===== src/rtl/cex_controller.sv =====
// Conditional-execution (CEX) sequencer between decode and execute for the XM23 pipeline.
// Optional saturating squash counter enabled by defining CEX_PERF_CNT_EN.
module cex_controller #(
    parameter int TF_W   = 3,
    parameter int PERF_W = 16
) (
    input  logic              clk,
    input  logic              rst,
    input  logic              inst_valid,
    input  logic              stall,
    input  logic              flush,
    input  logic              cex_valid,
    input  logic [3:0]        cex_cond,
    input  logic [TF_W-1:0]   cex_t,
    input  logic [TF_W-1:0]   cex_f,
    input  logic              psw_n,
    input  logic              psw_z,
    input  logic              psw_c,
    input  logic              psw_v,
    output logic              exec_en,
    output logic              cex_active,
    output logic              nest_err,
    output logic [PERF_W-1:0] supp_cnt
);

    typedef enum logic [1:0] {
        ST_IDLE = 2'd0,
        ST_THEN = 2'd1,
        ST_ELSE = 2'd2
    } state_t;

    localparam logic [TF_W-1:0] TF_ZERO = '0;
    localparam logic [TF_W-1:0] TF_ONE  = TF_W'(1);

    state_t          r_state;
    logic            r_cond_q;
    logic [TF_W-1:0] r_t_rem;
    logic [TF_W-1:0] r_f_rem;
    logic            r_nest_err;

    logic            w_adv;
    logic            w_cond;

    assign w_adv = inst_valid & ~stall;

    // NOTE: every combinational output gets a default first so no path can infer a latch.
    always_comb begin
        w_cond = 1'b0;
        case (cex_cond)
            4'h0: w_cond = psw_z;
            4'h1: w_cond = ~psw_z;
            4'h2: w_cond = psw_c;
            4'h3: w_cond = ~psw_c;
            4'h4: w_cond = psw_n;
            4'h5: w_cond = ~psw_n;
            4'h6: w_cond = psw_v;
            4'h7: w_cond = ~psw_v;
            4'h8: w_cond = psw_c & ~psw_z;
            4'h9: w_cond = ~psw_c | psw_z;
            4'hA: w_cond = (psw_n == psw_v);
            4'hB: w_cond = (psw_n != psw_v);
            4'hC: w_cond = ~psw_z & (psw_n == psw_v);
            4'hD: w_cond = psw_z | (psw_n != psw_v);
            4'hE: w_cond = 1'b1;
            4'hF: w_cond = 1'b0;
            default: w_cond = 1'b0;
        endcase
    end

    // The CEX instruction itself is seen in IDLE, so it always commits.
    always_comb begin
        exec_en = 1'b1;
        case (r_state)
            ST_THEN: exec_en = r_cond_q;
            ST_ELSE: exec_en = ~r_cond_q;
            default: exec_en = 1'b1;
        endcase
    end

    assign cex_active = (r_state != ST_IDLE);
    assign nest_err   = r_nest_err;

    // NOTE: sequential state uses non-blocking assignments so every register samples pre-edge values.
    always_ff @(posedge clk or posedge rst) begin
        if (rst) begin
            r_state    <= ST_IDLE;
            r_cond_q   <= 1'b0;
            r_t_rem    <= TF_ZERO;
            r_f_rem    <= TF_ZERO;
            r_nest_err <= 1'b0;
        end else if (flush) begin
            // cond_q is left alone; it is only meaningful inside a block.
            r_state    <= ST_IDLE;
            r_t_rem    <= TF_ZERO;
            r_f_rem    <= TF_ZERO;
            r_nest_err <= 1'b0;
        end else begin
            r_nest_err <= 1'b0;
            if (w_adv) begin
                case (r_state)
                    ST_IDLE: begin
                        if (cex_valid) begin
                            r_cond_q <= w_cond;
                            r_t_rem  <= cex_t;
                            r_f_rem  <= cex_f;
                            if (cex_t != TF_ZERO) begin
                                r_state <= ST_THEN;
                            end else if (cex_f != TF_ZERO) begin
                                r_state <= ST_ELSE;
                            end else begin
                                r_state <= ST_IDLE;
                            end
                        end
                    end
                    ST_THEN: begin
                        r_nest_err <= cex_valid;
                        r_t_rem    <= r_t_rem - TF_ONE;
                        if (r_t_rem == TF_ONE) begin
                            r_state <= (r_f_rem != TF_ZERO) ? ST_ELSE : ST_IDLE;
                        end
                    end
                    ST_ELSE: begin
                        r_nest_err <= cex_valid;
                        r_f_rem    <= r_f_rem - TF_ONE;
                        if (r_f_rem == TF_ONE) begin
                            r_state <= ST_IDLE;
                        end
                    end
                    default: begin
                        r_state <= ST_IDLE;
                    end
                endcase
            end
        end
    end

`ifdef CEX_PERF_CNT_EN
    logic [PERF_W-1:0] r_supp_cnt;

    always_ff @(posedge clk or posedge rst) begin
        if (rst) begin
            r_supp_cnt <= '0;
        end else if (w_adv && !exec_en && (r_supp_cnt != {PERF_W{1'b1}})) begin
            r_supp_cnt <= r_supp_cnt + PERF_W'(1);
        end
    end

    assign supp_cnt = r_supp_cnt;
`else
    assign supp_cnt = '0;
`endif

endmodule


===== config.mk =====
export PLATFORM = ihp-sg13g2
export DESIGN_NAME = cex_controller
export DESIGN_NICKNAME = d
export VERILOG_FILES = /design/src/rtl/cex_controller.sv
export SDC_FILE = /design/constraint.sdc
export NUM_CORES = 1
export LEC_CHECK = 0
export BUFFER_PORTS_ARGS = -buffer_cell sg13g2_buf_2
export CAP_MARGIN = 20
export CORE_AREA = 20 20 83 86
export CTS_BUF_LIST = sg13g2_buf_2 sg13g2_buf_4 sg13g2_buf_8
export DETAILED_ROUTE_END_ITERATION = 12
export DIE_AREA = 0 0 103 106
export HOLD_SLACK_MARGIN = 0.03
export MAX_ROUTING_LAYER = Metal4
export PLACE_DENSITY_LB_ADDON = 0.2
export SYNTH_ARGS = -nofsm -noshare
export SYNTH_HDL_FRONTEND = slang
export SYNTH_SLANG_ARGS = --single-unit

===== constraint.sdc =====
create_clock -name clk -period 1.4 [get_ports clk]
set_clock_uncertainty 0.05 [all_clocks]
set_input_delay 0.28 -clock clk [delete_from_list [all_inputs] [get_ports clk]]
set_output_delay 0.28 -clock clk [all_outputs]
set_load 0.01 [all_outputs]

==> results by group, run 1 <==
Floorplanning
  – Initial Util: 0.4255
  – Row cnt: 16
  – Die Ht: 106 µm
  – Die Width: 103 µm
  – TAP cells: 0
  – I/O Pins: 39
  – Core area: 0.003774 mm²
  – Die Area: 0.01092 mm²

Drt
  – Via/cell ratio: 5.777
  – Initial DRT Pass Iterations: 4
  – Post-route DRC: 0
  – DR WL/cell: 21.50 µm
  – ANT nets after route: 0
  – DRT iter0 DRCs: 54
  – Vias: 907
  – WL final: 3.375 mm

CTS
  – CTS Sinks: 10
  – Post-CTS Hold Buffers: 0
  – PostCTS Resize Cnt: 0
  – H-tree depth: 1
  – Clk Tree Root Cell: buf_2
  – CTS Buf Count: 3
  – Post-CTS setup buffer count: 0
  – Clock Path Buffers: 2
  – Clock-pin transition on the worst setup and hold timing paths: 50 ps
  – CTS tree: done
  – Worst-Skew Late Latency: 150 ps

Layout
  – Ant. Diodes: 0
  – # nets final: 179
  – Post-route cell area: 0.001823 mm²
  – Layout cell share with drive strength beyond 1: 0.1847
  – Final Non-Filler Cells: 157
  – Fill cells: 239
  – Synth-to-layout area growth: 13.56%

Run
  – Max Cap Viol: 0

GRT
  – Via count of the first global-routing pass: 915
  – Initial antenna violation count: 0
  – All-Layer GR Usage: 0.06362
  – Largest net degree at the start of global routing: 9
  – Grt total ovfl: 0
  – First-pass GRT wire length: 5.299 mm

Pwr
  – Peak VDD IR: 0.001897 V
  – Pwr/cell area: 347.1 mW/mm²
  – LEAKAGE: 0.1267 µW

Critical path
  – Worst-path cell chain: nor2b_1, a21oi_1, buf_2
  – CP max stage cell: dfrbpq_1
  – Crit path DAT: 880 ps
  – Critical Path Sink Type: primary output
  – FF-to-FF setup slack: 350 ps
  – WP data required: 1070 ps
  – Slowest Stage Delay on Critical Path: 260 ps
  – Buffer and inverter count on the worst path: 1
  – Startpoint Class: flop
  – Worst Path Max Fanout: 7
  – CP top delay family: flip-flops
  – CP Class: reg2out

Timing
  – Worst Hold Slack: 266.4 ps
  – # setup viols final: 0
  – Final Max Tran Viols: 0
  – TNS Setup: 0 ps
  – Headroom to the max-slew limit: 0.9161
  – Tcrit/Tclk final: 0.8639
  – Fmax: 0.8268 GHz
  – Crit path time final: 1209 ps
  – Final hold violation count: 0
  – Unrepaired setup endpoints after global routing: false
  – Max-fanout violation count: 0
  – Worst-margin pin slew: 210.4 ps

Yosys
  – Netlist Area Pre-Place: 0.001606 mm²
  – Seq cells post-synth: 10
  – Cells after Synth: 131
  – Syn avg cell area: 12.26 µm²
  – Yosys synthesis warning count: 1
  – Post-synthesis cell type count: 28
  – Cell taking the most area after synthesis: dfrbpq_1
  – Most used flip-flop cell after synthesis: dfrbpq_1
  – Synth area leaders: dfrbpq_1 31%, o21ai_1 9.6%, buf_1 7.7%
  – Top-area cell type share of the netlist area: 0.3051
  – Seq/Total Area, Yosys: 0.3051

Hold path
  – Hold WC Path Type: in2reg

Placement
  – Placed Cells: 154
  – Gpl congestion: 0.7704
  – Cell Area, Placed: 0.001796 mm²
  – Port bufs: 22
  – DPL Wire Length: 2.902 mm

Outcome
  – Outcome: complete, no violations
## kinds of logic after synthesis
kind of cell | synth area share
AO/OA/AOI/OAI | 0.2079
XOR/XNOR | 0.03616
buffers and inverters | 0.1311
flip-flops | 0.3051
multiplexers | 0.01130
other | 0.004520
AND/OR/NAND/NOR | 0.3040
## worst register-to-register path, stage by stage, from the launching register on
cell and delay, ps:
dfrbpq_1 240, nor2b_1 150, o21ai_1 70, nand3_1 160, or4_1 210, a21oi_2 70
## registers in the layout, summed over array words and instances, names as in the netlist
register and count:
r_f_rem 3, r_state 2, nest_err 1, r_t_rem 3
r_cond_q 1
## power by group
group	switching, µW	internal (µW)	total, µW
combinational	68.5	52.3	121
clock	53.6	42.5	96.2
sequential	10.5	405	416
total	133	500	633
## metal layers
layer	wire length, µm	part of all wire	GRT usage
Metal2	1552	0.46	0.1048
Metal3	1752	0.52	0.07966
Metal4	70	0.021	0
Metal5	0	0	-
## cell usage in the layout, fill, tap and decap left out
cell type  instances
a21o_1             2
a21oi_1            7
a21oi_2            2
a221oi_1           2
a22oi_1            3
and2_1             3
buf_1              4
buf_2             26
dfrbpq_1          10
inv_1             10
mux2_1             1
nand2_1            4
nand2b_1           6
nand3_1            1
nand3b_1           2
nand4_1            2
nor2_1            11
nor2b_1            6
nor2b_2            1
nor3_1            11
nor4_1             2
o21ai_1           17
or2_1              1
or4_1              3
tielo             16
xnor2_1            3
xor2_1             1
## synth_stat cells (2+ instances only)
cell type  number
buf_1          17
o21ai_1        17
nor2_1         11
nor3_1         11
dfrbpq_1       10
inv_1          10
a21oi_1         7
nand2b_1        6
nor2b_1         6
nand2_1         4
a22oi_1         3
and2_1          3
or4_1           3
xnor2_1         3
a21o_1          2
a21oi_2         2
a221oi_1        2
nand3b_1        2
nand4_1         2
nor4_1          2
## worst paths after layout
| path | cells past startpoint | start | to |
|---|---|---|---|
| worst min-delay path | 3 | cex_valid | nest_err |
| worst max-delay path | 3 | r_state[1] | exec_en |
| min in group asynchronous | 2 | rst | r_state[1] |
| worst min register to register | 2 | r_t_rem[2] | r_t_rem[2] |
| max in group asynchronous | 3 | rst | r_f_rem[0] |
| worst max register to register | 5 | r_state[1] | r_state[0] |
## per-stage QoR
stage	setup slack (ps)	power [µW]	util
6_report	190.6	633.0	0.4832
5_1_grt	58.53	660.8	0.4832
4_1_cts	168.3	632.7	0.4832
3_5_place_dp	269.9	539.3	0.4760
3_3_place_gp	289.9	536.3	0.4760
2_1_floorplan	414.4	506.3	-
## final cells by class
cell class,instances,area (µm²),share of cell area
clock buffer,3,27.22,0.01493
timing repair buffer,27,237.7,0.1303
multi-input combinational,91,898.1,0.4925
sequential,10,489.9,0.2687
inverter,10,54.43,0.02985
tie,16,116.1,0.06368
(Power assumes the default switching activity.)
==> inputs of run 2 (changes only) <==
==> constraint.sdc (replaced) <==
create_clock -name clk -period 1.45 [get_ports clk]
set_clock_uncertainty 0.05 [all_clocks]
set_input_delay 0.29 -clock clk [delete_from_list [all_inputs] [get_ports clk]]
set_output_delay 0.29 -clock clk [all_outputs]
set_load 0.01 [all_outputs]
==> run 2 against run 1 <==
Net effect:
- sequential power down 4%
- via count fell by 2.9%
- largest cell class unchanged
- count of clock-buffer cells in the layout unchanged
- final cell count rose by 0.64%
- non-clock buffer count rose by 1
- register-to-register slack hardly changed
==> results by group, run 2 (synthesized netlist as in run 1, its figures left out) <==
Layout
  – Ant. Diodes: 0 (unchanged)
  – Final Non-Filler Cells: 158 (+0.64%)
  – Post-route cell area: 0.001831 mm² (+0.40%)
  – Top flop regs: r_f_rem: 3 flops, r_t_rem: 3 flops, r_state: 2 flops
  – Most frequent cells in the layout: 26 x buf_2, 17 x o21ai_1, 16 x tielo
  – # nets final: 180 (+0.56%)
  – Fill cells: 231 (-3.3%)
  – Layout cell share with drive strength beyond 1: 0.1835 (-0.001169)
  – Synth-to-layout area growth: 14.01%
  – Most common cell after layout, fill and taps aside: buf_2

Timing
  – Worst Hold Slack: 261.3 ps (-5.043 ps)
  – Headroom to the max-slew limit: 0.9157 (about the same)
  – Tcrit/Tclk final: 0.8166
  – Unrepaired setup endpoints after global routing: false
  – Final Max Tran Viols: 0 (unchanged)
  – Fmax: 0.8445 GHz
  – # setup viols final: 0 (unchanged)
  – Max-fanout violation count: 0 (unchanged)
  – Worst-margin pin slew: 211.5 ps (+1.070 ps)
  – Final hold violation count: 0 (unchanged)
  – TNS Setup: 0 ps (unchanged)
  – Crit path time final: 1184 ps

Critical path
  – FF-to-FF setup slack: 340 ps (about the same)
  – Critical Path Sink Type: primary output
  – Startpoint Class: flop
  – Reg2Reg Capture Point: r_t_rem[0]
  – Worst Reg-to-Reg Cells: 6 (+1)
  – Worst setup startpoint: r_state[1]
  – R2R Path Start: r_state[0]
  – WP data required: 1110 ps (+40 ps)
  – Worst Path Max Fanout: 5 (-2)
  – Crit path DAT: 840 ps (-40 ps)
  – CP Class: reg2out

GRT
  – First-pass GRT wire length: 5.493 mm (+3.7%)
  – Initial antenna violation count: 0 (unchanged)
  – Largest net degree at the start of global routing: 9 (unchanged)
  – All-Layer GR Usage: 0.06470 (+0.001083)
  – Via count of the first global-routing pass: 952 (+4.0%)
  – Grt total ovfl: 0 (unchanged)

Drt
  – WL final: 3.375 mm (unchanged)
  – Post-route DRC: 0 (unchanged)
  – Vias: 881 (-2.9%)
  – DR WL/cell: 21.36 µm (-0.63%)
  – ANT nets after route: 0 (unchanged)
  – Via/cell ratio: 5.576 (-3.5%)
  – Initial DRT Pass Iterations: 4 (unchanged)
  – DRT iter0 DRCs: 57 (+5.6%)

Pwr
  – Sequential power share: 0.655 (-0.002)
  – Switching Share: 0.2115 (+0.001932)
  – Pwr/cell area: 334.9 mW/mm² (-3.5%)
  – Sw Pwr: 129.6 µW (-2.3%)
  – Internal: 483.3 µW (-3.4%)
  – LEAKAGE: 0.1288 µW (+1.6%)
  – Clk pwr share: 0.153 (about the same)
  – Combinational share of power: 0.192 (about the same)
  – Peak VDD IR: 0.0009798 V (-48%)

CTS
  – CTS tree: done
  – H-tree depth: 1 (unchanged)
  – Clock-pin transition on the worst setup and hold timing paths: 50 ps (about the same)
  – CTS Sinks: 10 (unchanged)
  – Worst-Skew Late Latency: 160 ps (about the same)
  – Post-CTS Hold Buffers: 0 (unchanged)
  – Post-CTS setup buffer count: 0 (unchanged)
  – Clk Tree Root Cell: buf_2
  – PostCTS Resize Cnt: 0 (unchanged)
  – CTS Buf Count: 3 (unchanged)
  – Clock Path Buffers: 2 (unchanged)

Outcome
  – Outcome: complete, no violations

Hold path
  – Hold path cells: 2 (-1)
  – Hold path endpoint: r_t_rem[1]
  – Hold WC Path Type: reg2reg
  – Min-delay src: r_t_rem[1]

Floorplanning
  – Core area: 0.003774 mm² (unchanged)
  – Die Area: 0.01092 mm² (unchanged)
  – Die Ht: 106 µm (unchanged)
  – I/O Pins: 39 (unchanged)
  – Initial Util: 0.4255 (unchanged)
  – Row cnt: 16 (unchanged)
  – Die Width: 103 µm (unchanged)
  – TAP cells: 0 (unchanged)

Placement
  – Placed Cells: 155 (+0.65%)
  – DPL Wire Length: 2.910 mm (+0.26%)
  – Port bufs: 22 (unchanged)
  – Gpl congestion: 0.7582 (-1.6%)
  – Cell Area, Placed: 0.001804 mm² (+0.40%)

Run
  – Max Cap Viol: 0 (unchanged)
==> run 2: changes by cell type in the layout (fill, tap and decap cells not counted), sizes merged <==
cell,before,now
buf,30,31
==> run 2: worst max-delay path, stage by stage, from the launching register on <==
cell	delay, ps
dfrbpq_1	240
nor2b_1	240
a21oi_1	110
buf_2	100
==> run 2: metrics by stage <==
step / power [µW] / setup WS [ps] / utilization
global route: 637.9 / 156.7 / 0.4851
floorplan: 488.8 / 454.4 / -
CTS: 610.2 / 259.3 / 0.4851
global placement: 518.6 / 325.0 / 0.4779
detailed placement: 521.8 / 276.7 / 0.4779
finish: 613.0 / 265.9 / 0.4851
==> run 2: worst max-delay path by stage <==
stage | to | depth (start not counted) | slack [ps]
after floorplan | r_cond_q | 5 | 450
after global placement | r_t_rem[0] | 6 | 330
after detailed placement | r_t_rem[0] | 6 | 280
after CTS | exec_en | 3 | 260
after global routing | exec_en | 3 | 160
final | exec_en | 3 | 270
==> run 2: power by group through the flow <==
stage,Clock [µW],Sequential [µW],Combinational [µW]
after detailed placement,0,407,115
after global placement,0,407,111
after global routing,101,403,133
after floorplan,0,404,84.8
after CTS,94.0,402,115
final,93.7,401,118
==> run 2: final cells by class <==
| class | count | area, µm² | area share |
|---|---|---|---|
| multi-input combinational | 91 | 898.1 | 0.4906 |
| sequential | 10 | 489.9 | 0.2676 |
| timing repair buffer | 28 | 244.9 | 0.1338 |
| tie | 16 | 116.1 | 0.06343 |
| inverter | 10 | 54.43 | 0.02973 |
| clock buffer | 3 | 27.22 | 0.01487 |
==> run 2: metal layers <==
metal | track usage | wire, µm
Metal4 | 0 | 65
Metal3 | 0.08525 | 1733
Metal5 | - | 0
Metal2 | 0.1007 | 1576
